This run uses the IHP SG13G2 PDK with a modified .lib file. The gates' delay, capacitance and power values were changed, so the results differ from those of the original IHP SG13G2. The other PDK files (.lef, .gds, wire RC) are unchanged.

$ cat config.mk
export PLATFORM = ihp-sg13g2
export DESIGN_NAME = mc_ctrl_fsm_flat
export DESIGN_NICKNAME = d
export VERILOG_FILES = /design/src/rtl/mc_ctrl_if.sv /design/src/rtl/mc_ctrl_fsm.sv /design/src/flat_wrapper.sv
export SDC_FILE = /design/constraint.sdc
export NUM_CORES = 1
export LEC_CHECK = 0
export BUFFER_PORTS_ARGS = -buffer_cell sg13g2_buf_2
export CAP_MARGIN = 15
export CORE_UTILIZATION = 40
export DETAILED_ROUTE_END_ITERATION = 10
export LIB_FILES = /design/modified/sg13g2_stdcell_typ_1p20V_25C.lib
export REMOVE_ABC_BUFFERS = 1
export SETUP_SLACK_MARGIN = 0.1
export SLEW_MARGIN = 20
export SYNTH_ARGS = -nofsm -noshare
export SYNTH_HDL_FRONTEND = slang
export SYNTH_SLANG_ARGS = --single-unit
$ cat constraint.sdc
create_clock -name clk -period 3.44 [get_ports clk]
set_clock_uncertainty 0.1 [all_clocks]
set_input_delay 0 -clock clk [delete_from_list [all_inputs] [get_ports clk]]
set_output_delay 0 -clock clk [all_outputs]
set_load 0.005 [all_outputs]
$ cat src/rtl/mc_ctrl_if.sv
// Datapath control bundle between the multi-cycle main controller and the CPU datapath.
// master = controller side, slave = datapath side.
interface mc_ctrl_if #(
    parameter int CNT_W = 16
);
    logic [5:0]       Op;
    logic             MemReady;
    logic             PCWrite;
    logic             PCWriteCond;
    logic             IorD;
    logic             MemRead;
    logic             MemWrite;
    logic             MemtoReg;
    logic             IRWrite;
    logic             RegWrite;
    logic             RegDst;
    logic             ALUSrcA;
    logic [1:0]       PCSource;
    logic [1:0]       ALUSrcB;
    logic [1:0]       ALUop;
    logic [3:0]       State;
    logic             IllegalOp;
    logic [CNT_W-1:0] InstrCount;

    modport master (
        input  Op, MemReady,
        output PCWrite, PCWriteCond, IorD, MemRead, MemWrite, MemtoReg, IRWrite,
               RegWrite, RegDst, ALUSrcA, PCSource, ALUSrcB, ALUop, State,
               IllegalOp, InstrCount
    );

    modport slave (
        output Op, MemReady,
        input  PCWrite, PCWriteCond, IorD, MemRead, MemWrite, MemtoReg, IRWrite,
               RegWrite, RegDst, ALUSrcA, PCSource, ALUSrcB, ALUop, State,
               IllegalOp, InstrCount
    );
endinterface

$ cat src/rtl/mc_ctrl_fsm.sv
// Multi-cycle main control FSM: fetch/decode/execute sequencing, datapath strobes,
// retired-instruction counter and sticky illegal-opcode flag.
//
// state   | meaning
// FETCH   | read instruction, PC+4 (waits on MemReady)
// DECODE  | register read, branch target in ALUOut
// MEM_ADR | effective address for lw/sw
// MEM_RD  | data memory read (waits on MemReady)
// MEM_WB  | load result written to rt
// MEM_WR  | data memory write (waits on MemReady), retires sw
// R_EXEC  | R-type ALU operation
// R_WB    | R-type result written to rd
// BRANCH  | beq compare, conditional PC update
// JUMP    | PC <- jump target
// I_EXEC  | addi ALU operation
// I_WB    | addi result written to rt
module mc_ctrl_fsm #(
    parameter int CNT_W = 16
) (
    input  logic      clk,
    input  logic      rst_n,
    mc_ctrl_if.master bus
);

    typedef enum logic [3:0] {
        S_FETCH   = 4'd0,
        S_DECODE  = 4'd1,
        S_MEM_ADR = 4'd2,
        S_MEM_RD  = 4'd3,
        S_MEM_WB  = 4'd4,
        S_MEM_WR  = 4'd5,
        S_R_EXEC  = 4'd6,
        S_R_WB    = 4'd7,
        S_BRANCH  = 4'd8,
        S_JUMP    = 4'd9,
        S_I_EXEC  = 4'd10,
        S_I_WB    = 4'd11
    } state_t;

    localparam logic [5:0] OP_R    = 6'b000000;
    localparam logic [5:0] OP_LW   = 6'b100011;
    localparam logic [5:0] OP_SW   = 6'b101011;
    localparam logic [5:0] OP_BEQ  = 6'b000100;
    localparam logic [5:0] OP_J    = 6'b000010;
    localparam logic [5:0] OP_ADDI = 6'b001000;

    localparam logic [CNT_W-1:0] CNT_ONE = {{(CNT_W-1){1'b0}}, 1'b1};

    state_t           state_q, state_d;
    logic [CNT_W-1:0] cnt_q, cnt_d;
    logic             ill_q, ill_d;

    logic       pc_write, pc_write_cond, i_or_d, mem_read, mem_write, mem_to_reg;
    logic       ir_write, reg_write, reg_dst, alu_src_a;
    logic [1:0] pc_source, alu_src_b, alu_op;
    logic       retire;

    always_ff @(posedge clk) begin
        if (!rst_n) begin
            state_q <= S_FETCH;
            cnt_q   <= '0;
            ill_q   <= 1'b0;
        end else begin
            state_q <= state_d;
            cnt_q   <= cnt_d;
            ill_q   <= ill_d;
        end
    end

    always_comb begin
        state_d       = state_q;
        ill_d         = ill_q;
        retire        = 1'b0;
        pc_write      = 1'b0;
        pc_write_cond = 1'b0;
        i_or_d        = 1'b0;
        mem_read      = 1'b0;
        mem_write     = 1'b0;
        mem_to_reg    = 1'b0;
        ir_write      = 1'b0;
        reg_write     = 1'b0;
        reg_dst       = 1'b0;
        alu_src_a     = 1'b0;
        pc_source     = 2'b00;
        alu_src_b     = 2'b00;
        alu_op        = 2'b00;

        case (state_q)
            S_FETCH: begin
                mem_read  = 1'b1;
                alu_src_b = 2'b01;
                ir_write  = bus.MemReady;
                pc_write  = bus.MemReady;
                if (bus.MemReady) state_d = S_DECODE;
            end
            S_DECODE: begin
                alu_src_b = 2'b11;
                case (bus.Op)
                    OP_LW, OP_SW: state_d = S_MEM_ADR;
                    OP_R:         state_d = S_R_EXEC;
                    OP_BEQ:       state_d = S_BRANCH;
                    OP_J:         state_d = S_JUMP;
                    OP_ADDI:      state_d = S_I_EXEC;
                    default: begin
                        ill_d   = 1'b1;
                        state_d = S_FETCH;
                    end
                endcase
            end
            S_MEM_ADR: begin
                alu_src_a = 1'b1;
                alu_src_b = 2'b10;
                state_d   = (bus.Op == OP_LW) ? S_MEM_RD : S_MEM_WR;
            end
            S_MEM_RD: begin
                mem_read = 1'b1;
                i_or_d   = 1'b1;
                if (bus.MemReady) state_d = S_MEM_WB;
            end
            S_MEM_WB: begin
                reg_write  = 1'b1;
                mem_to_reg = 1'b1;
                retire     = 1'b1;
                state_d    = S_FETCH;
            end
            S_MEM_WR: begin
                mem_write = 1'b1;
                i_or_d    = 1'b1;
                if (bus.MemReady) begin
                    retire  = 1'b1;
                    state_d = S_FETCH;
                end
            end
            S_R_EXEC: begin
                alu_src_a = 1'b1;
                alu_op    = 2'b10;
                state_d   = S_R_WB;
            end
            S_R_WB: begin
                reg_write = 1'b1;
                reg_dst   = 1'b1;
                retire    = 1'b1;
                state_d   = S_FETCH;
            end
            S_BRANCH: begin
                alu_src_a     = 1'b1;
                alu_op        = 2'b01;
                pc_write_cond = 1'b1;
                pc_source     = 2'b01;
                retire        = 1'b1;
                state_d       = S_FETCH;
            end
            S_JUMP: begin
                pc_write  = 1'b1;
                pc_source = 2'b10;
                retire    = 1'b1;
                state_d   = S_FETCH;
            end
            S_I_EXEC: begin
                alu_src_a = 1'b1;
                alu_src_b = 2'b10;
                state_d   = S_I_WB;
            end
            S_I_WB: begin
                reg_write = 1'b1;
                retire    = 1'b1;
                state_d   = S_FETCH;
            end
            default: state_d = S_FETCH;
        endcase

        cnt_d = retire ? (cnt_q + CNT_ONE) : cnt_q;

        // Held in reset: no strobes reach the datapath, selects park at their FETCH values.
        if (!rst_n) begin
            pc_write      = 1'b0;
            pc_write_cond = 1'b0;
            ir_write      = 1'b0;
            mem_read      = 1'b0;
            mem_write     = 1'b0;
            reg_write     = 1'b0;
            i_or_d        = 1'b0;
            mem_to_reg    = 1'b0;
            reg_dst       = 1'b0;
            alu_src_a     = 1'b0;
            pc_source     = 2'b00;
            alu_src_b     = 2'b01;
            alu_op        = 2'b00;
        end
    end

    assign bus.PCWrite     = pc_write;
    assign bus.PCWriteCond = pc_write_cond;
    assign bus.IorD        = i_or_d;
    assign bus.MemRead     = mem_read;
    assign bus.MemWrite    = mem_write;
    assign bus.MemtoReg    = mem_to_reg;
    assign bus.IRWrite     = ir_write;
    assign bus.RegWrite    = reg_write;
    assign bus.RegDst      = reg_dst;
    assign bus.ALUSrcA     = alu_src_a;
    assign bus.PCSource    = pc_source;
    assign bus.ALUSrcB     = alu_src_b;
    assign bus.ALUop       = alu_op;
    assign bus.State       = state_q;
    assign bus.IllegalOp   = ill_q;
    assign bus.InstrCount  = cnt_q;

endmodule

$ cat src/flat_wrapper.sv
// flat-port wrapper written by rule: the top's interface ports become plain ports
module mc_ctrl_fsm_flat 
#(
    parameter int CNT_W = 16
)
  (clk, rst_n, bus_Op, bus_MemReady, bus_PCWrite, bus_PCWriteCond, bus_IorD, bus_MemRead, bus_MemWrite, bus_MemtoReg, bus_IRWrite, bus_RegWrite, bus_RegDst, bus_ALUSrcA, bus_PCSource, bus_ALUSrcB, bus_ALUop, bus_State, bus_IllegalOp, bus_InstrCount);
  mc_ctrl_if #(.CNT_W(CNT_W)) bus_i ();
  input  logic clk;
  input  logic rst_n;
  input wire logic [$bits(bus_i.Op)-1:0] bus_Op;
  input wire logic [$bits(bus_i.MemReady)-1:0] bus_MemReady;
  output wire logic [$bits(bus_i.PCWrite)-1:0] bus_PCWrite;
  output wire logic [$bits(bus_i.PCWriteCond)-1:0] bus_PCWriteCond;
  output wire logic [$bits(bus_i.IorD)-1:0] bus_IorD;
  output wire logic [$bits(bus_i.MemRead)-1:0] bus_MemRead;
  output wire logic [$bits(bus_i.MemWrite)-1:0] bus_MemWrite;
  output wire logic [$bits(bus_i.MemtoReg)-1:0] bus_MemtoReg;
  output wire logic [$bits(bus_i.IRWrite)-1:0] bus_IRWrite;
  output wire logic [$bits(bus_i.RegWrite)-1:0] bus_RegWrite;
  output wire logic [$bits(bus_i.RegDst)-1:0] bus_RegDst;
  output wire logic [$bits(bus_i.ALUSrcA)-1:0] bus_ALUSrcA;
  output wire logic [$bits(bus_i.PCSource)-1:0] bus_PCSource;
  output wire logic [$bits(bus_i.ALUSrcB)-1:0] bus_ALUSrcB;
  output wire logic [$bits(bus_i.ALUop)-1:0] bus_ALUop;
  output wire logic [$bits(bus_i.State)-1:0] bus_State;
  output wire logic [$bits(bus_i.IllegalOp)-1:0] bus_IllegalOp;
  output wire logic [$bits(bus_i.InstrCount)-1:0] bus_InstrCount;
  assign bus_i.Op = bus_Op;
  assign bus_i.MemReady = bus_MemReady;
  assign bus_PCWrite = bus_i.PCWrite;
  assign bus_PCWriteCond = bus_i.PCWriteCond;
  assign bus_IorD = bus_i.IorD;
  assign bus_MemRead = bus_i.MemRead;
  assign bus_MemWrite = bus_i.MemWrite;
  assign bus_MemtoReg = bus_i.MemtoReg;
  assign bus_IRWrite = bus_i.IRWrite;
  assign bus_RegWrite = bus_i.RegWrite;
  assign bus_RegDst = bus_i.RegDst;
  assign bus_ALUSrcA = bus_i.ALUSrcA;
  assign bus_PCSource = bus_i.PCSource;
  assign bus_ALUSrcB = bus_i.ALUSrcB;
  assign bus_ALUop = bus_i.ALUop;
  assign bus_State = bus_i.State;
  assign bus_IllegalOp = bus_i.IllegalOp;
  assign bus_InstrCount = bus_i.InstrCount;
  mc_ctrl_fsm #(.CNT_W(CNT_W)) u_core (.clk(clk), .rst_n(rst_n), .bus(bus_i));
endmodule
$ cat ihp-sg13g2_excerpts/config.mk
# Some lines of ihp-sg13g2/config.mk
# A value set with ?= is a default, which the design's own settings replace.
export DONT_USE_CELLS += \
sg13g2_lgcp_1 \
sg13g2_sighold \
sg13g2_slgcp_1 \
sg13g2_dfrbp_2
export CORE_MARGIN ?= 17.5
export PLACE_DENSITY ?= 0.65
export MIN_ROUTING_LAYER    ?= Metal2
export MAX_ROUTING_LAYER    ?= Metal5
$ cat ihp-sg13g2_excerpts/tech.lef
# Some lines of ihp-sg13g2/lef/sg13g2_tech.lef
LAYER Metal1
  TYPE ROUTING ;
  DIRECTION HORIZONTAL ;
  PITCH 0.42 ;
  WIDTH 0.16 ;
END Metal1
LAYER Metal2
  TYPE ROUTING ;
  DIRECTION VERTICAL ;
  PITCH 0.48 ;
  WIDTH 0.20 ;
END Metal2
LAYER Metal3
  TYPE ROUTING ;
  DIRECTION HORIZONTAL ;
  PITCH 0.42 ;
  WIDTH 0.20 ;
END Metal3
LAYER Metal4
  TYPE ROUTING ;
  DIRECTION VERTICAL ;
  PITCH 0.48 ;
  WIDTH 0.20 ;
END Metal4
LAYER Metal5
  TYPE ROUTING ;
  DIRECTION HORIZONTAL ;
  PITCH 0.42 ;
  WIDTH 0.20 ;
END Metal5
# Some lines of ihp-sg13g2/lef/sg13g2_stdcell.lef
SITE CoreSite
  CLASS CORE ;
  SIZE 0.48 BY 3.78 ;
END CoreSite
$ cat ihp-sg13g2_excerpts/setRC.tcl
# Some lines of ihp-sg13g2/setRC.tcl
# kohm/um and pF/um, for estimates until the routed wires are extracted.
set_layer_rc -layer Metal2 -resistance 2.53519E-03 -capacitance 1.69121E-04
set_layer_rc -layer Metal3 -resistance 1.54329E-03 -capacitance 1.82832E-04
set_layer_rc -layer Metal4 -resistance 6.31424E-04 -capacitance 1.66454E-04
set_layer_rc -layer Metal5 -resistance 6.84051E-04 -capacitance 8.57431E-05
set_wire_rc -signal -resistance 2.07259E-03 -capacitance 1.73072E-04
set_wire_rc -clock -resistance 2.48603E-03 -capacitance 1.44812E-04
$ cat ihp-sg13g2_excerpts/modified/cells.lib
/* modified .lib (not the original values) */
/* An excerpt, not the whole library; the values are the modified ones that the flow read. Cells:
   for some kinds of gate, the type with the most instances after synthesis of the first run. It
   also covers part of the worst setup path after layout of the first run. Some of that path's arcs
   have their delay table, with only the index points near the path's slews and loads. The other
   tables are samples, cut to their first index points. Everything else is left out. */
/* /design/modified/sg13g2_stdcell_typ_1p20V_25C.lib (modified) */
library (sg13g2_stdcell_typ_1p20V_25C) {
  delay_model : table_lookup;
  capacitive_load_unit (1,pf);
  leakage_power_unit : "1pW";
  time_unit : "1ns";
  voltage_unit : "1V";
  nom_voltage : 1.2;
  power_lut_template (POWER_7x7ds1) {
    variable_1 : input_transition_time;
    variable_2 : total_output_net_capacitance;
  }
  lu_table_template (TIMING_DELAY_7x7ds1) {
    variable_1 : input_net_transition;
    variable_2 : total_output_net_capacitance;
  }
  power_lut_template (passive_POWER_7x1ds1) {
    variable_1 : input_transition_time;
  }
  cell (sg13g2_a21oi_1) {
    area : 9.072;
    cell_leakage_power : 145.386;
    pin (Y) {
      direction : "output";
      function : "!((A1*A2)+B1)";
      timing () {
        related_pin : "A2";
        timing_sense : negative_unate;
        timing_type : combinational;
        cell_rise (TIMING_DELAY_7x7ds1) {
          index_1 ("0.0186, 0.0966");
          index_2 ("0.001, 0.0234, 0.039");
          values ( \
            "0.0467037, 0.158483, 0.235278", \
            "0.0706558, 0.186691, 0.263606" \
          );
        }
      }
    }
    pin (A1) {
      direction : "input";
      capacitance : 0.00250155;
      rise_capacitance : 0.00247831;
      fall_capacitance : 0.00252479;
    }
    pin (A2) {
      direction : "input";
      capacitance : 0.00253108;
      rise_capacitance : 0.00256953;
      fall_capacitance : 0.00249262;
    }
    pin (B1) {
      direction : "input";
      capacitance : 0.00238898;
      rise_capacitance : 0.0024475;
      fall_capacitance : 0.00233047;
    }
  }
  cell (sg13g2_and2_1) {
    area : 9.072;
    cell_leakage_power : 85.3182;
    pin (X) {
      direction : "output";
      function : "(A*B)";
      timing () {
        related_pin : "A";
        timing_sense : positive_unate;
        timing_type : combinational;
        cell_rise (TIMING_DELAY_7x7ds1) {
          index_1 ("0.0186, 0.0966, 0.174");
          index_2 ("0.001, 0.0234, 0.039");
          values ( \
            "0.0881757, 0.179659, 0.237784", \
            "0.130988, 0.223766, 0.28179", \
            "0.159083, 0.252959, 0.311284" \
          );
        }
      }
    }
    pin (A) {
      direction : "input";
      capacitance : 0.00200862;
      rise_capacitance : 0.00201005;
      fall_capacitance : 0.00200718;
    }
    pin (B) {
      direction : "input";
      capacitance : 0.00200353;
      rise_capacitance : 0.00204571;
      fall_capacitance : 0.00196136;
    }
  }
  cell (sg13g2_buf_1) {
    area : 7.2576;
    cell_leakage_power : 68.3965;
    pin (X) {
      direction : "output";
      function : "A";
      timing () {
        related_pin : "A";
        timing_sense : positive_unate;
        timing_type : combinational;
        cell_rise (TIMING_DELAY_7x7ds1) {
          index_1 ("0.0186, 0.0966, 0.174");
          index_2 ("0.001, 0.0234, 0.039");
          values ( \
            "0.0467188, 0.108396, 0.149358", \
            "0.0779958, 0.140274, 0.181302", \
            "0.0975607, 0.160532, 0.201482" \
          );
        }
      }
    }
    pin (A) {
      direction : "input";
      capacitance : 0.00244446;
      rise_capacitance : 0.00247615;
      fall_capacitance : 0.00241277;
    }
  }
  cell (sg13g2_dfrbpq_1) {
    area : 48.9888;
    cell_leakage_power : 352.256;
    pin (Q) {
      direction : "output";
      function : "IQ";
      timing () {
        related_pin : "CLK";
        timing_sense : non_unate;
        timing_type : rising_edge;
        cell_rise (TIMING_DELAY_7x7ds1) {
          index_1 ("0.0186, 0.0966, 0.174");
          index_2 ("0.001, 0.0234, 0.039, 0.0648");
          values ( \
            "0.12036, 0.170598, 0.203951, 0.259291", \
            "0.14929, 0.199971, 0.233413, 0.288477", \
            "0.169055, 0.219643, 0.253077, 0.308132" \
          );
        }
      }
    }
    pin (CLK) {
      direction : "input";
      capacitance : 0.00235423;
      rise_capacitance : 0.00252395;
      fall_capacitance : 0.00215622;
      internal_power () {
        rise_power (passive_POWER_7x1ds1) {
          index_1 ("0.0186, 0.0966");
          values ( \
            "0.010384, 0.0100209" \
          );
        }
      }
    }
    pin (D) {
      direction : "input";
      capacitance : 0.00120668;
      rise_capacitance : 0.0011981;
      fall_capacitance : 0.00121526;
    }
    pin (RESET_B) {
      direction : "input";
      capacitance : 0.00432366;
      rise_capacitance : 0.0043321;
      fall_capacitance : 0.00431662;
    }
    ff (IQ,IQN) {
      clear : "RESET_B'";
      clocked_on : "CLK";
      next_state : "D";
    }
  }
  cell (sg13g2_inv_1) {
    area : 5.4432;
    cell_leakage_power : 70.5636;
    pin (Y) {
      direction : "output";
      function : "!(A)";
      timing () {
        related_pin : "A";
        timing_sense : negative_unate;
        timing_type : combinational;
        cell_rise (TIMING_DELAY_7x7ds1) {
          index_1 ("0.0186, 0.0966, 0.174");
          index_2 ("0.001, 0.0234");
          values ( \
            "0.0236494, 0.0976314", \
            "0.0458084, 0.146486", \
            "0.0568782, 0.185185" \
          );
        }
      }
    }
    pin (A) {
      direction : "input";
      capacitance : 0.00326889;
      rise_capacitance : 0.00332789;
      fall_capacitance : 0.00320991;
    }
  }
  cell (sg13g2_mux2_1) {
    area : 18.144;
    cell_leakage_power : 167.511;
    pin (X) {
      direction : "output";
      function : "(!S*A0)+(S*A1)";
      timing () {
        related_pin : "A0";
        timing_sense : positive_unate;
        timing_type : combinational;
        cell_rise (TIMING_DELAY_7x7ds1) {
          index_1 ("0.0186, 0.0966");
          index_2 ("0.001, 0.0234");
          values ( \
            "0.0567666, 0.107509", \
            "0.0822841, 0.133266" \
          );
        }
      }
    }
    pin (A0) {
      direction : "input";
      capacitance : 0.00272494;
      rise_capacitance : 0.00276655;
      fall_capacitance : 0.00268332;
    }
    pin (A1) {
      direction : "input";
      capacitance : 0.00282692;
      rise_capacitance : 0.00286836;
      fall_capacitance : 0.00278547;
    }
    pin (S) {
      direction : "input";
      capacitance : 0.0049493;
      rise_capacitance : 0.00499466;
      fall_capacitance : 0.00490395;
    }
  }
  cell (sg13g2_nand2_1) {
    area : 7.2576;
    cell_leakage_power : 55.247;
    pin (Y) {
      direction : "output";
      function : "!(A*B)";
    }
    pin (A) {
      direction : "input";
      capacitance : 0.00285707;
      rise_capacitance : 0.00289836;
      fall_capacitance : 0.00281578;
    }
    pin (B) {
      direction : "input";
      capacitance : 0.00294834;
      rise_capacitance : 0.00306507;
      fall_capacitance : 0.0028316;
    }
  }
  cell (sg13g2_nand2b_1) {
    area : 9.072;
    pin (Y) {
      direction : "output";
      function : "!(!A_N*B)";
      timing () {
        related_pin : "A_N";
        timing_sense : positive_unate;
        timing_type : combinational;
        cell_rise (TIMING_DELAY_7x7ds1) {
          index_1 ("0.0186, 0.0966");
          index_2 ("0.001, 0.0234");
          values ( \
            "0.0630288, 0.142251", \
            "0.103384, 0.183297" \
          );
        }
      }
    }
    pin (A_N) {
      direction : "input";
      capacitance : 0.00221976;
      rise_capacitance : 0.00224938;
      fall_capacitance : 0.00219014;
    }
    pin (B) {
      direction : "input";
      capacitance : 0.00299512;
      rise_capacitance : 0.00311227;
      fall_capacitance : 0.00287797;
    }
  }
  cell (sg13g2_nand3_1) {
    area : 9.072;
    pin (Y) {
      direction : "output";
      function : "!(A*B*C)";
      timing () {
        related_pin : "B";
        timing_sense : negative_unate;
        timing_type : combinational;
        cell_fall (TIMING_DELAY_7x7ds1) {
          index_1 ("0.0186, 0.0966, 0.174");
          index_2 ("0.001, 0.0234, 0.039");
          values ( \
            "0.0645109, 0.228258, 0.340789", \
            "0.0959541, 0.269909, 0.383007", \
            "0.116689, 0.308079, 0.423153" \
          );
        }
      }
    }
    pin (A) {
      direction : "input";
      capacitance : 0.00285097;
      rise_capacitance : 0.00288658;
      fall_capacitance : 0.00281536;
    }
    pin (B) {
      direction : "input";
      capacitance : 0.0029794;
      rise_capacitance : 0.00308376;
      fall_capacitance : 0.00287503;
    }
    pin (C) {
      direction : "input";
      capacitance : 0.00294938;
      rise_capacitance : 0.00306925;
      fall_capacitance : 0.00282951;
    }
  }
  cell (sg13g2_nand3b_1) {
    area : 12.7008;
    pin (Y) {
      direction : "output";
      function : "!(!A_N*B*C)";
      timing () {
        related_pin : "C";
        timing_sense : negative_unate;
        timing_type : combinational;
        cell_fall (TIMING_DELAY_7x7ds1) {
          index_1 ("0.0966, 0.174, 0.3294, 0.6408");
          index_2 ("0.001, 0.0234");
          values ( \
            "0.103118, 0.274611", \
            "0.123335, 0.306164", \
            "0.151555, 0.360429", \
            "0.188818, 0.450668" \
          );
        }
      }
    }
    pin (A_N) {
      direction : "input";
      capacitance : 0.00220033;
      rise_capacitance : 0.00222999;
      fall_capacitance : 0.00217066;
    }
    pin (B) {
      direction : "input";
      capacitance : 0.00294336;
      rise_capacitance : 0.003048;
      fall_capacitance : 0.00283871;
    }
    pin (C) {
      direction : "input";
      capacitance : 0.00295994;
      rise_capacitance : 0.00308004;
      fall_capacitance : 0.00283984;
    }
  }
  cell (sg13g2_nor2_1) {
    area : 7.2576;
    cell_leakage_power : 78.7773;
    pin (Y) {
      direction : "output";
      function : "!(A+B)";
      internal_power () {
        related_pin : "B";
        rise_power (POWER_7x7ds1) {
          index_1 ("0.0186, 0.0966, 0.174");
          index_2 ("0.001, 0.0234");
          values ( \
            "0.00212556, 0.00252312", \
            "0.00204618, 0.0022821", \
            "0.00219281, 0.00226105" \
          );
        }
      }
    }
    pin (A) {
      direction : "input";
      capacitance : 0.00288865;
      rise_capacitance : 0.00286157;
      fall_capacitance : 0.00291572;
    }
    pin (B) {
      direction : "input";
      capacitance : 0.00277311;
      rise_capacitance : 0.00284313;
      fall_capacitance : 0.00270307;
    }
  }
  cell (sg13g2_nor4_1) {
    area : 10.8864;
    pin (Y) {
      direction : "output";
      function : "!(A+B+C+D)";
      timing () {
        related_pin : "B";
        timing_sense : negative_unate;
        timing_type : combinational;
        cell_rise (TIMING_DELAY_7x7ds1) {
          index_1 ("0.174, 0.3294");
          index_2 ("0.001, 0.0234, 0.039");
          values ( \
            "0.129876, 0.361344, 0.517936", \
            "0.149971, 0.395426, 0.552764" \
          );
        }
      }
    }
    pin (A) {
      direction : "input";
      capacitance : 0.00283741;
      rise_capacitance : 0.00280478;
      fall_capacitance : 0.00287004;
    }
    pin (B) {
      direction : "input";
      capacitance : 0.00285285;
      rise_capacitance : 0.00284418;
      fall_capacitance : 0.00286151;
    }
    pin (C) {
      direction : "input";
      capacitance : 0.00282371;
      rise_capacitance : 0.00283686;
      fall_capacitance : 0.00281056;
    }
    pin (D) {
      direction : "input";
      capacitance : 0.00269096;
      rise_capacitance : 0.00277824;
      fall_capacitance : 0.00260369;
    }
  }
  cell (sg13g2_o21ai_1) {
    area : 9.072;
    cell_leakage_power : 81.0496;
    pin (Y) {
      direction : "output";
      function : "!((A1+A2)*B1)";
      timing () {
        related_pin : "A1";
        timing_sense : negative_unate;
        timing_type : combinational;
        cell_rise (TIMING_DELAY_7x7ds1) {
          index_1 ("0.0186, 0.0966");
          index_2 ("0.001, 0.0234");
          values ( \
            "0.0534732, 0.178902", \
            "0.0762786, 0.204826" \
          );
        }
      }
    }
    pin (A1) {
      direction : "input";
      capacitance : 0.00286582;
      rise_capacitance : 0.00294455;
      fall_capacitance : 0.00278708;
    }
    pin (A2) {
      direction : "input";
      capacitance : 0.00283951;
      rise_capacitance : 0.00299841;
      fall_capacitance : 0.00268061;
    }
    pin (B1) {
      direction : "input";
      capacitance : 0.00272819;
      rise_capacitance : 0.00280468;
      fall_capacitance : 0.00265169;
    }
  }
  cell (sg13g2_or2_1) {
    area : 9.072;
    cell_leakage_power : 88.4691;
    pin (X) {
      direction : "output";
      function : "(A+B)";
      timing () {
        related_pin : "A";
        timing_sense : positive_unate;
        timing_type : combinational;
        cell_rise (TIMING_DELAY_7x7ds1) {
          index_1 ("0.0186, 0.0966, 0.174");
          index_2 ("0.001, 0.0234");
          values ( \
            "0.0467844, 0.101543", \
            "0.0776302, 0.132823", \
            "0.0975225, 0.153437" \
          );
        }
      }
    }
    pin (A) {
      direction : "input";
      capacitance : 0.00190094;
      rise_capacitance : 0.00189366;
      fall_capacitance : 0.00190821;
    }
    pin (B) {
      direction : "input";
      capacitance : 0.00176878;
      rise_capacitance : 0.0018087;
      fall_capacitance : 0.00172886;
    }
  }
  cell (sg13g2_tiehi) {
    area : 7.2576;
    cell_leakage_power : 56.3241;
    pin (L_HI) {
      direction : "output";
      function : "1";
    }
  }
  cell (sg13g2_xnor2_1) {
    area : 14.5152;
    cell_leakage_power : 169.447;
    pin (Y) {
      direction : "output";
      function : "!(A^B)";
      timing () {
        related_pin : "A";
        timing_sense : non_unate;
        timing_type : combinational;
        cell_rise (TIMING_DELAY_7x7ds1) {
          index_1 ("0.0186, 0.0966, 0.174");
          index_2 ("0.001, 0.0234");
          values ( \
            "0.0734347, 0.25166", \
            "0.110616, 0.295087", \
            "0.133714, 0.332595" \
          );
        }
      }
      internal_power () {
        related_pin : "B";
        rise_power (POWER_7x7ds1) {
          index_1 ("0.0186, 0.0966");
          index_2 ("0.001, 0.0234");
          values ( \
            "0.0121706, 0.01212", \
            "0.0116547, 0.0118959" \
          );
        }
      }
    }
    pin (A) {
      direction : "input";
      capacitance : 0.00500339;
      rise_capacitance : 0.00503293;
      fall_capacitance : 0.00497385;
    }
    pin (B) {
      direction : "input";
      capacitance : 0.0045286;
      rise_capacitance : 0.00454755;
      fall_capacitance : 0.00450964;
    }
  }
}
Results with the modified .lib:
# Use of the excerpt's cells after synthesis of the first run

Instances and area:

| cell type        | number | area (um2) |
|---|---|---|
| nor2_1           | 35     | 254.0 |
| dfrbpq_1         | 21     | 1028.8 |
| nand2_1          | 13     | 94.3 |
| o21ai_1          | 12     | 108.9 |
| buf_1            | 12     | 87.1 |
| a21oi_1          | 10     | 90.7 |
| nor4_1           | 9      | 98.0 |
| xnor2_1          | 8      | 116.1 |
| inv_1            | 8      | 43.5 |
| nand3_1          | 7      | 63.5 |
| nand2b_1         | 5      | 45.4 |
| and2_1           | 4      | 36.3 |
| or2_1            | 4      | 36.3 |
| nand3b_1         | 3      | 38.1 |
| mux2_1           | 1      | 18.1 |
| tiehi            | 1      | 7.3 |
| other types (12) | 36     | 413.6 |
| all cells        | 189    | 2580.0 |

# Worst setup path after layout of the first run, arc by arc

With extracted wires. A load is pins plus wire; the timer also models wire resistance, so a delay can differ from the table's value at that load.

Path type: register to register
Launch clock arrival: 0.1754 ns

Arcs:

| cell type | pins     | edge in and out | wire delay to the input (ns) | slew at the input (ns) | fanout | load (pF) | arc delay (ns) | output arrival (ns) |
|---|---|---|---|---|---|---|---|---|
| dfrbpq_1  | CLK to Q | rise to rise    | 0.0000                       | 0.0388                 | 7      | 0.0247    | 0.1808         | 0.3562 |
| nand2b_1  | A_N to Y | rise to rise    | 0.0002                       | 0.0817                 | 4      | 0.0161    | 0.1493         | 0.5056 |
| nand3_1   | B to Y   | rise to fall    | 0.0001                       | 0.1040                 | 8      | 0.0310    | 0.3286         | 0.8343 |
| nor4_1    | B to Y   | fall to rise    | 0.0004                       | 0.3276                 | 3      | 0.0156    | 0.3091         | 1.1438 |
| nand3b_1  | C to Y   | rise to fall    | 0.0001                       | 0.2875                 | 1      | 0.0031    | 0.1630         | 1.3069 |
| a21oi_1   | A2 to Y  | fall to rise    | 0.0000                       | 0.0926                 | 1      | 0.0025    | 0.0773         | 1.3842 |

Arrival time: 1.3842 ns
Required time: 3.4186 ns
Path slack: 2.0344 ns

Results with the modified .lib:
==> run summary, run 1 <==
The run finished with clean final reports. Critical path class: reg2reg. The mapped netlist covers 2580 sq um. Data on the critical path is required at its endpoint by 3.42 ns.

The logs give 0 for the number of antenna violations at the first check in global routing and 0% for the Metal4 track demand over resource. The first TritonRoute pass finished after 4 iterations. The clock net in this run drives a total of 21 sinks. For the final routed database, the setup TNS stands at 0 ns. The first global-routing pass estimated 9.04 mm of wire.

Leaving out fill and tap cells, the most frequent cells in the layout are sg13g2_buf_2, sg13g2_nor2_1, sg13g2_dfrbpq_1, sg13g2_tiehi, sg13g2_nand2_1. TritonCTS built the clock tree. The library cell used most frequently in the layout, excluding fill and tap cells, is sg13g2_buf_2. The number of buffer cells added on primary ports is 45, and the highest fanout seen on the critical path is 8. No sink is reached through more buffers than the 2 on the longest clock path.

After floorplanning, the core was divided into 20 placement rows. Overall power consumption: 0.617 mW. Setup violations remaining at the end of the flow were counted as 0. In this run the cell area measured after placement is 3110 sq um. The maximum achievable frequency is 711 MHz, and the transition time of the tightest slew-check pin is 0.385 ns. The worst setup path is captured at a register.

The tools report the final-report max-slew violation count as 0. The number of nets at the end of the flow came out at 271. The via count of the first global-routing pass was 1558; the part of the cycle the worst path needs was 40.9%.

The number of warnings issued by yosys is 1, and the detailed-route wire length per cell is 21.3 um. The starting density of the core was 42.8%. Setup repair after global routing left no endpoint under its margin. Final number of hold-violating endpoints: 0.

The height of the die works out to 115 um. The number of placed instances, taps included, is 251. The final standard cell count with taps included and fillers excluded came out at 263. The detailed-route DRC error count is 0. The congestion estimate from routability-driven global placement came to 0.497. The part of the Yosys area used for sequential elements was 39.9%.

The final critical-path required period was 1.41 ns; the overall global routing resource usage was 5.85%. During tapcell insertion the tool placed 0 well taps. The count of state elements after synthesis was 21; the number of different library cells in the post-synthesis netlist was 28.

Summed over all layers, the global routing overflow is 0. The tools report the critical path arrival as 1.38 ns. Remaining number of nets flagged by the antenna check after routing: 0. The die covers 13300 sq um.

Entering global routing, the biggest net connects 9 pins. The largest vdd supply drop is 1140 uV, and the fraction of Metal2 tracks used by global routing is 14.5%. Detailed routing placed a total of 53 um of wire on Metal4.

From left edge to right edge, the die measures 115 um. Cells with a size suffix above 1 make up 19.4% of the layout. The worst slack at placement was 2.05 ns. The max-fanout violation count was 0; the via-per-instance ratio was 5.46. In the global route stage, Metal3 resource usage came out at 9.54%. The average cell area after synthesis is 13.7 sq um, and the final antenna diode count is 0. Metal2 is the most crowded layer.

Measured on the finished design, the core utilization comes to 54.3%. The CTS clock-pin slew for the worst setup and hold paths works out to 0.04 ns. The tree is rooted in a sg13g2_buf_4.

After routing the design area is 3270 sq um. The area overhead of the layout relative to synthesis was 26.8%; the instance count of the mapped netlist was 189. Detailed routing inserted a total of 1435 vias. The core footprint was 6020 sq um; the count of pins on the block boundary was 46. Hold timing on the final database bottoms out at a slack of 0.0156 ns. The number of maximum-capacitance violations was 0; the clock latency on the worst-skew pair was 0.18 ns.

The min-delay analysis places its worst path in the category in2reg. The run gives 2.54 mm as the amount of wire on Metal3 after detailed routing. In the post-route analysis, the smallest setup slack over all paths is 2.03 ns. The run gives 5.59 mm as the total routed wirelength.

The headroom to the max-slew limit is 84.6%, and the iteration-0 DRC count of the detailed router is 60. The length of routed wiring on Metal2 came out at 3.00 mm. In this run the power density over the cells is 189 nW/um^2.

The worst setup path is launched from a register. Detailed placement ended at an HPWL of 4.43 mm. The number of CTS-inserted buffers came out at 5. For this design the static power due to leakage is 168 nW. The maximum level of the CTS H-tree is 2.
## cell families (layout without fill, tap and decap cells)
family	after synthesis	count (layout)	share of synthesized area, %
AND/OR/NAND/NOR	105	105	36.1
AO/OA/AOI/OAI	28	28	10.6
flip-flops	21	21	39.9
buffers and inverters	20	74	5.06
XOR/XNOR	13	13	7.31
other	1	21	0.281
multiplexers	1	1	0.703
## per-layer routing
metal,vias to the layer above,part of all wire [%]
Metal1,785,-
Metal2,635,54
Metal3,15,45
Metal4,0,0.95
Metal5,-,0
## path summary, 6_finish.rpt
path         cells past startpoint  slack (ns)                  from                   endpoint
max                              5        2.03   u_core.bus.State[0]  u_core.bus.InstrCount[11]
max reg2reg                      5        2.03   u_core.bus.State[0]  u_core.bus.InstrCount[11]
min reg2reg                      1        0.15  u_core.bus.IllegalOp       u_core.bus.IllegalOp
min                              6        0.02             bus_Op[2]        u_core.bus.State[3]
## state kept, by name, summed over array words and instances (netlist names)
register               flops
u_core.bus.IllegalOp       1
u_core.bus.InstrCount     16
u_core.bus.State           4
## critical path: stages, from the launching register on
cell             delay, ns
sg13g2_dfrbpq_1       0.18
sg13g2_nand2b_1       0.15
sg13g2_nand3_1        0.33
sg13g2_nor4_1         0.31
sg13g2_nand3b_1       0.16
sg13g2_a21oi_1        0.08
## area by class of cell
cell class	count	area (sq um)
clock buffer	8	94.3
fill	375	2750
inverter	8	43.5
multi-input combinational	147	1410
sequential	21	1030
tie	21	152
timing repair buffer	58	539
## cells in the mapped netlist (all sizes together)
master,instances,area share (%)
xor2,5,2.8
or2,4,1.4
inv,8,1.7
nor4,9,3.8
or4,1,0.56
a221oi,1,0.56
a21o,3,1.5
nor2,36,10
nor3,7,2.5
nand4,6,2.5
a22oi,2,0.84
nor2b,5,1.8
and2,4,1.4
nand2b,5,1.8
tiehi,1,0.28
nand2,13,3.7
mux2,1,0.70
a21oi,10,3.5
nand3,7,2.5
and3,1,0.49
and4,2,1.1
o21ai,12,4.2
xnor2,8,4.5
buf,12,3.4
dfrbpq,21,40
nand3b,3,1.5
or3,2,0.98
## power by group
| group | internal (mW) | switching [mW] |
|---|---|---|
| sequential | 0.325 | 0.00836 |
| clock | 0.0917 | 0.0530 |
| combinational | 0.0684 | 0.0702 |
## what timing repair did
action / in CTS / in global routing
endpoints found under the hold margin: 5 / 0
hold buffers: 4 / 0
setup buffers: 0 / 0
gates resized for setup: 0 / 0
(Power assumes the default switching activity.)
==> inputs of run 2 (changes only) <==
--- a/config.mk
+++ b/config.mk
@@ -5,6 +5,7 @@
 export SDC_FILE = /design/constraint.sdc
 export NUM_CORES = 1
 export LEC_CHECK = 0
+export ABC_AREA = 1
 export BUFFER_PORTS_ARGS = -buffer_cell sg13g2_buf_2
 export CAP_MARGIN = 15
 export CORE_UTILIZATION = 40
==> constraint.sdc (replaced) <==
create_clock -name clk -period 1.4 [get_ports clk]
set_clock_uncertainty 0.1 [all_clocks]
set_input_delay 0 -clock clk [delete_from_list [all_inputs] [get_ports clk]]
set_output_delay 0 -clock clk [all_outputs]
set_load 0.005 [all_outputs]
Results with the modified .lib:
==> run 2 against run 1 <==
  * Sequential cell count stayed put
  * Sequential power is 140% higher
  * Critical path type unchanged
  * Critical endpoint is now u_core.bus.InstrCount[8]
  * Clock power is 140% higher
  * Power is 120% higher
  * Clock-buffer cell count stayed put
  * Global-route usage is 0.44 points higher
==> run summary, run 2 <==
The worst min-delay path category is in2reg (unchanged). The tools report the instance count of the mapped netlist as 184 (was 189). The total number of placement rows is 20 (unchanged), and the detailed-route wire length per cell is 19.2 um (was 21.3 um). The logs give 0 (unchanged) for the number of maximum-capacitance violations and 0 ns (unchanged) for the accumulated negative setup slack. The most common cell after layout, fill and taps aside is sg13g2_buf_2 (unchanged). The root cell of the clock tree was sg13g2_buf_4 (unchanged). The element type at the critical path end is a register (unchanged). The power density over cell area is 392 nW/um^2 (was 189 nW/um^2), and the iteration-0 DRC count of the detailed router is 86 (was 60).

The pin count of the biggest net entering global routing came out at 9 (unchanged). Setup repair after global routing could not meet its margin everywhere. Cell with the most instances after synthesis: sg13g2_nor2_1 (unchanged).

The count of state elements after synthesis was 21 (unchanged); the residual overflow from global routing was 0 (unchanged). Highest fanout seen on the critical path: 3 (was 8). Leading cell types by count after synthesis: sg13g2_nor2_1, sg13g2_inv_1, sg13g2_dfrbpq_1, sg13g2_nor3_1, sg13g2_a21oi_1 (was sg13g2_nor2_1, sg13g2_dfrbpq_1, sg13g2_nand2_1). The overall global routing resource usage was 6.30% (was 5.85%). Largest area contributor in the netlist: sg13g2_dfrbpq_1 (unchanged). The via-per-instance ratio is 5.10 (was 5.46). The run gives 5810 sq um (was 6020 sq um) as the core footprint. The well-tap cell count was 0 (unchanged); the final-report max-slew violation count was 0 (unchanged).

The final number of hold-violating endpoints is 0 (unchanged), and the headroom to the max-slew limit is 89.7% (was 84.6%). The run gives 352 (was 375) as the number of inserted filler cells in the final layout. The via total after detailed routing came out at 1493 (was 1435).

TritonCTS built the clock tree. Most used flip-flop cell after synthesis: sg13g2_dfrbpq_1 (unchanged). The transition time of the tightest slew-check pin works out to 0.259 ns (was 0.385 ns). The part of the cycle the worst path needs was 95.6% (was 40.9%). The clock latency on the worst-skew pair is 0.17 ns (was 0.18 ns). The post-synthesis instance area was 2390 sq um (was 2580 sq um). Synth top area cells: sg13g2_dfrbpq_1, sg13g2_nor2_1, sg13g2_nor3_1 (was sg13g2_dfrbpq_1, sg13g2_nor2_1, sg13g2_xnor2_1).

The top-area cell type share of the netlist area is 43.0% (was 39.9%). The final weighted congestion of routability-driven global placement is 0.467 (was 0.497), and the count of pins on the block boundary is 46 (unchanged). The flip-flop count of the largest register, all copies and words added is 16 (unchanged), and the critical path arrival is 1.32 ns (was 1.38 ns). The run gives 5 (unchanged) as the number of CTS-inserted buffers. Worst path required time: 1.39 ns (was 3.42 ns). The number of buffers on the longest clock path came out at 2 (unchanged). The CTS clock-pin slew for the worst setup and hold paths came out at 0.04 ns (about the same). The critical path class is reg2reg (unchanged).

The multi-input combinational cell area was 1180 sq um (was 1410 sq um). The final critical-path required period is 1.34 ns (was 1.41 ns). The logs give 0 (unchanged) for the number of failing setup endpoints in the final timing report and 0 (unchanged) for the remaining number of nets flagged by the antenna check after routing.

The number of buffer cells added on primary ports is 45 (unchanged). The share of final-layout standard cells stronger than drive strength 1 came out at 36.2% (was 19.4%). Leakage power summed over all cells: 144 nW (was 168 nW). The logs give 0 (unchanged) for the detailed-route DRC error count and 0 (unchanged) for the number of antenna violations at the first check in global routing. The tools report the final HPWL from detailed placement as 4.06 mm (was 4.43 mm). The area of the die came out at 12600 sq um (was 13300 sq um).

The tools report the max-fanout violation count as 0 (unchanged). For the maximum level of the CTS H-tree, the log shows 2 (unchanged). The number of warnings issued by yosys was 1 (unchanged). The run gives 0 (unchanged) as the final antenna diode count. The first-pass detailed-route iteration total is 4 (unchanged), and the floorplan die width is 112 um (was 115 um). The number of sinks handled by clock tree synthesis came out at 21 (unchanged).

The flow ran to the end, and the final reports show no timing, DRC or antenna violations. The starting density of the core is 41.2% (was 42.8%). The placed instance area came out at 2980 sq um (was 3110 sq um).

The number of nets at the end of the flow was 301 (was 271). The maximum achievable frequency is 747 MHz (was 711 MHz). The first-pass GRT wire length is 8.80 mm (was 9.04 mm). The tools report the critical path launch point type as a register (unchanged). The final non-filler cell area was 3480 sq um (was 3270 sq um). The area overhead of the layout relative to synthesis was 45.7% (was 26.8%). The height of the die is 112 um (was 115 um), and the average cell area after synthesis is 13.0 sq um (was 13.7 sq um). Flip-flop and latch area: 1040 sq um (was 1030 sq um). The tools report the largest vdd supply drop as 3480 uV (was 1140 uV). The tools report the via count of the first global-routing pass as 1524 (was 1558). The number of different library cells in the post-synthesis netlist was 25 (was 28). Commonest non-fill, non-tap cells in the layout: sg13g2_buf_2, sg13g2_nor2_1, sg13g2_buf_1 (was sg13g2_buf_2, sg13g2_nor2_1, sg13g2_dfrbpq_1, sg13g2_tiehi, sg13g2_nand2_1). The tools report the overall power consumption as 1.36 mW (was 0.617 mW). The total routed wirelength was 5.64 mm (was 5.59 mm). The part of the Yosys area used for sequential elements was 43.0% (was 39.9%).
run 2: changes by cell type after synthesis, sizes merged, moves of 5 or more:
cell	before	now
buf	12	4
inv	8	36
nor2	36	47
nor3	7	22
nor4	9	4
xnor2	8	0
run 2: final timing paths:
check | slack [ns] | endpoint | depth (start not counted) | start
hold reg to reg | 0.14 | u_core.bus.InstrCount[15] | 2 | u_core.bus.InstrCount[15]
setup reg to reg | 0.06 | u_core.bus.InstrCount[8] | 12 | u_core.bus.InstrCount[4]
hold / removal | 0.05 | u_core.bus.State[2] | 5 | bus_Op[5]
setup / recovery | 0.06 | u_core.bus.InstrCount[8] | 12 | u_core.bus.InstrCount[4]
run 2: where the power goes:
| part | internal [mW] | switching (mW) | total [mW] |
|---|---|---|---|
| sequential | 0.785 | 0.00940 | 0.794 |
| combinational | 0.110 | 0.106 | 0.216 |
| clock | 0.225 | 0.128 | 0.354 |
run 2: logic make-up after synthesis:
logic type / Yosys count / share of synthesized area [%]
and+or+nand+nor: 98 / 36.4
other: 1 / 0.303
AOI/OAI and AO/OA: 23 / 9.48
buffers and inverters: 40 / 10.2
DFF: 21 / 43.0
xor gates and xnor gates: 1 / 0.607
run 2: cell type report:
| class | count | area share (%) |
|---|---|---|
| clock buffer | 8 | 2.71 |
| inverter | 36 | 6.46 |
| multi-input combinational | 122 | 33.9 |
| sequential | 21 | 29.9 |
| tie | 21 | 4.37 |
| timing repair buffer | 85 | 22.7 |
run 2: routing by layer:
metal / GRT usage [%] / routed length [um] / up-vias
Metal1: - / - / 800
Metal2: 16.1 / 3100 / 651
Metal3: 9.88 / 2370 / 42
Metal4: 0 / 168 / 0
Metal5: 0 / 0 / -
run 2: stage by stage:
step / util [%] / hold slack (ns) / setup WS [ns] / std cells
CTS: 57.5 / 0.0354 / 0.0668 / 289
finish: 60.0 / 0.0515 / 0.0615 / 293
global route: 60.0 / 0.0557 / -0.0462 / 293
global placement: 51.2 / 0.0796 / 0.0563 / 253
detailed placement: 51.2 / 0.0851 / 0.00516 / 253
floorplan: - / -0.0328 / 0.173 / 200
run 2: critical path: stages, from the launching register on:
cell	delay (ns)
sg13g2_dfrbpq_2	0.15
sg13g2_nand2_2	0.06
sg13g2_nor2_2	0.05
sg13g2_nand3_1	0.16
sg13g2_nor4_2	0.17
sg13g2_nand2_2	0.12
sg13g2_buf_2	0.10
sg13g2_buf_2	0.07
sg13g2_buf_2	0.07
sg13g2_buf_2	0.07
sg13g2_inv_2	0.04
sg13g2_buf_1	0.06
sg13g2_nor3_1	0.02
run 2: what timing repair did:
item                       4_1_cts  5_1_grt
resized for setup                8       29
hold endpoints to repair         5        0
setup buffers                   23        4
hold buffers                     5        0
setup endpoints to repair        6       15
pin swaps                       10       19
==> inputs of run 3 (changes only) <==
--- a/config.mk
+++ b/config.mk
@@ -8,9 +8,10 @@
 export ABC_AREA = 1
 export BUFFER_PORTS_ARGS = -buffer_cell sg13g2_buf_2
 export CAP_MARGIN = 15
-export CORE_UTILIZATION = 40
+export CORE_UTILIZATION = 52
 export DETAILED_ROUTE_END_ITERATION = 10
 export LIB_FILES = /design/modified/sg13g2_stdcell_typ_1p20V_25C.lib
+export PLACE_DENSITY = 0.81
 export REMOVE_ABC_BUFFERS = 1
 export SETUP_SLACK_MARGIN = 0.1
 export SLEW_MARGIN = 20
Results with the modified .lib:
==> run 3 against run 2 <==
  * Sequential cell count did not move
  * Highest routed layer is now Metal5
  * Core utilization rose by 18 points
  * Largest cell class unchanged
  * Largest power group unchanged
  * Sequential power barely moved
==> run summary, run 3 (same netlist as run 2, synthesis figures left out) <==
The flow ran to the end, and the final reports show no timing, DRC or antenna violations. The via-per-instance ratio is 5.37 (was 5.10). The share of final-layout standard cells stronger than drive strength 1 is 32.5% (was 36.2%). The max-fanout violation count is 0 (unchanged), and the flip-flop and latch area is 1050 sq um (was 1040 sq um). The clock latency on the worst-skew pair is 0.18 ns (was 0.17 ns), and the well-tap cell count is 0 (unchanged). The final standard cell count with taps included and fillers excluded was 289 (was 293).

The instance count after placement with tap cells included is 252 (was 253), and the number of failing setup endpoints in the final timing report is 0 (unchanged). The transition time of the tightest slew-check pin was 0.248 ns (was 0.259 ns); the number of sinks handled by clock tree synthesis was 21 (unchanged). The number of buffer cells added on primary ports works out to 45 (unchanged). The logs give 55.4% (was 41.2%) for the starting density of the core and 0.000258 ns (was 0.00516 ns) for the worst slack at placement. The multi-input combinational cell area was 1150 sq um (was 1180 sq um); the floorplan die width was 103 um (was 112 um). Power density over cell area: 376 nW/um^2 (was 392 nW/um^2). Critical path class: reg2reg (unchanged). The highest fanout seen on the critical path is 5 (was 3), and the overall global routing resource usage is 7.62% (was 6.30%).

The first-pass detailed-route iteration total was 4 (unchanged); the total number of placement rows was 17 (was 20). Height of the die: 103 um (was 112 um). The final antenna diode count came out at 0 (unchanged). The via count of the first global-routing pass was 1469 (was 1524); the residual overflow from global routing was 0 (unchanged).

The number of antenna violations at the first check in global routing came out at 0 (unchanged). The count of pins on the block boundary is 46 (unchanged). The area overhead of the layout relative to synthesis is 40.3% (was 45.7%). The element type at the critical path end was a register (unchanged).

Commonest non-fill, non-tap cells in the layout: sg13g2_buf_2, sg13g2_nor2_1, sg13g2_buf_1 (unchanged). The final critical-path required period came out at 1.31 ns (was 1.34 ns). For the via total after detailed routing, the log shows 1553 (was 1493).

The tools report the pin count of the biggest net entering global routing as 9 (unchanged). The number of buffers on the longest clock path is 2 (unchanged). The number of nets at the end of the flow is 297 (was 301). The most common cell after layout, fill and taps aside is sg13g2_buf_2 (unchanged). The final weighted congestion of routability-driven global placement was 0.523 (was 0.467); the final worst-path setup slack was 0.0892 ns (was 0.0615 ns). The flip-flop count of the largest register, all copies and words added came out at 16 (unchanged). For the leakage power summed over all cells, the log shows 69.8 nW (was 144 nW).

Worst path required time: 1.38 ns (was 1.39 ns). The critical path launch point type was a register (unchanged). The final cell utilization of the core came out at 77.7% (was 60.0%).

The total routed wirelength is 5.79 mm (was 5.64 mm). The headroom to the max-slew limit was 90.1% (was 89.7%); the final-report max-slew violation count was 0 (unchanged). The CTS clock-pin slew for the worst setup and hold paths was 0.05 ns (was 0.04 ns). For the placed instance area, the log shows 2970 sq um (was 2980 sq um).

Root cell of the clock tree: sg13g2_buf_2 (was sg13g2_buf_4). The maximum achievable frequency came out at 763 MHz (was 747 MHz). The critical path arrival is 1.29 ns (was 1.32 ns), and the number of maximum-capacitance violations is 0 (unchanged). The run gives 3350 sq um (was 3480 sq um) as the final non-filler cell area. TritonCTS built the clock tree. The first-pass GRT wire length was 8.97 mm (was 8.80 mm). The part of the cycle the worst path needs is 93.6% (was 95.6%). Overall power consumption: 1.26 mW (was 1.36 mW). The detailed-route wire length per cell was 20.0 um (was 19.2 um); the area of the die was 10600 sq um (was 12600 sq um). The detailed-route DRC error count was 0 (unchanged). The worst min-delay path category was in2reg (unchanged). Final HPWL from detailed placement: 4.09 mm (was 4.06 mm).

The maximum level of the CTS H-tree was 2 (unchanged); the number of CTS-inserted buffers was 5 (unchanged). The core footprint is 4320 sq um (was 5810 sq um), and the final number of hold-violating endpoints is 0 (unchanged). The largest vdd supply drop is 5850 uV (was 3480 uV), and the number of inserted filler cells in the final layout is 193 (was 352).

Setup repair after global routing could not meet its margin everywhere. Remaining number of nets flagged by the antenna check after routing: 0 (unchanged). The iteration-0 DRC count of the detailed router is 132 (was 86).
-- run 3: power by group --
group          total [mW]  switching [mW]  internal (mW)
sequential          0.791         0.00920          0.781
combinational       0.213           0.111          0.102
clock               0.258           0.120          0.138
-- run 3: through the flow --
step	setup TNS (ns)	hold WS, ns
global route	-0.00845	0.0638
global placement	0	0.0771
floorplan	0	-0.0328
CTS	0	0.0385
detailed placement	0	0.0756
finish	0	0.0544
-- run 3: cell type report --
type                            count  area share, %
Sequential cell                    21           31.2
Multi-Input combinational cell    122           34.4
Timing Repair Buffer               81           21.4
Clock buffer                        8           2.00
Inverter                           36           6.49
Tie cell                           21           4.54
-- run 3: worst paths after layout --
check	slack [ns]	startpoint	cells past startpoint	to
worst min register to register	0.14	u_core.bus.InstrCount[14]	2	u_core.bus.InstrCount[14]
worst max-delay path	0.09	u_core.bus.State[0]	11	u_core.bus.InstrCount[15]
worst max register to register	0.09	u_core.bus.State[0]	11	u_core.bus.InstrCount[15]
worst min-delay path	0.05	bus_Op[5]	5	u_core.bus.State[2]
-- run 3: routing by layer --
layer	wire length [um]	GRT usage (%)	up-vias
Metal1	-	-	792
Metal3	2480	12.0	83
Metal5	25	0	-
Metal4	339	0	4
Metal2	2950	19.4	674
-- run 3: what timing repair did --
item                                    CTS  global route
pin swaps                                12             8
endpoints found under the hold margin     5             0
hold buffers                              5             0
setup buffers                            17             7
gates resized for setup                  10            12
endpoints found under the setup margin    5            15
-- run 3: worst max-delay path, stage by stage, from the launching register on --
cell and delay [ns]:
sg13g2_dfrbpq_2 0.16, sg13g2_inv_4 0.04, sg13g2_nor2_2 0.08, sg13g2_inv_2 0.06, sg13g2_nor3_2 0.07, sg13g2_a21oi_2 0.04
sg13g2_nor4_2 0.14, sg13g2_buf_1 0.10, sg13g2_nand3_1 0.13, sg13g2_nor4_2 0.13, sg13g2_a21oi_1 0.08, sg13g2_nor3_1 0.08
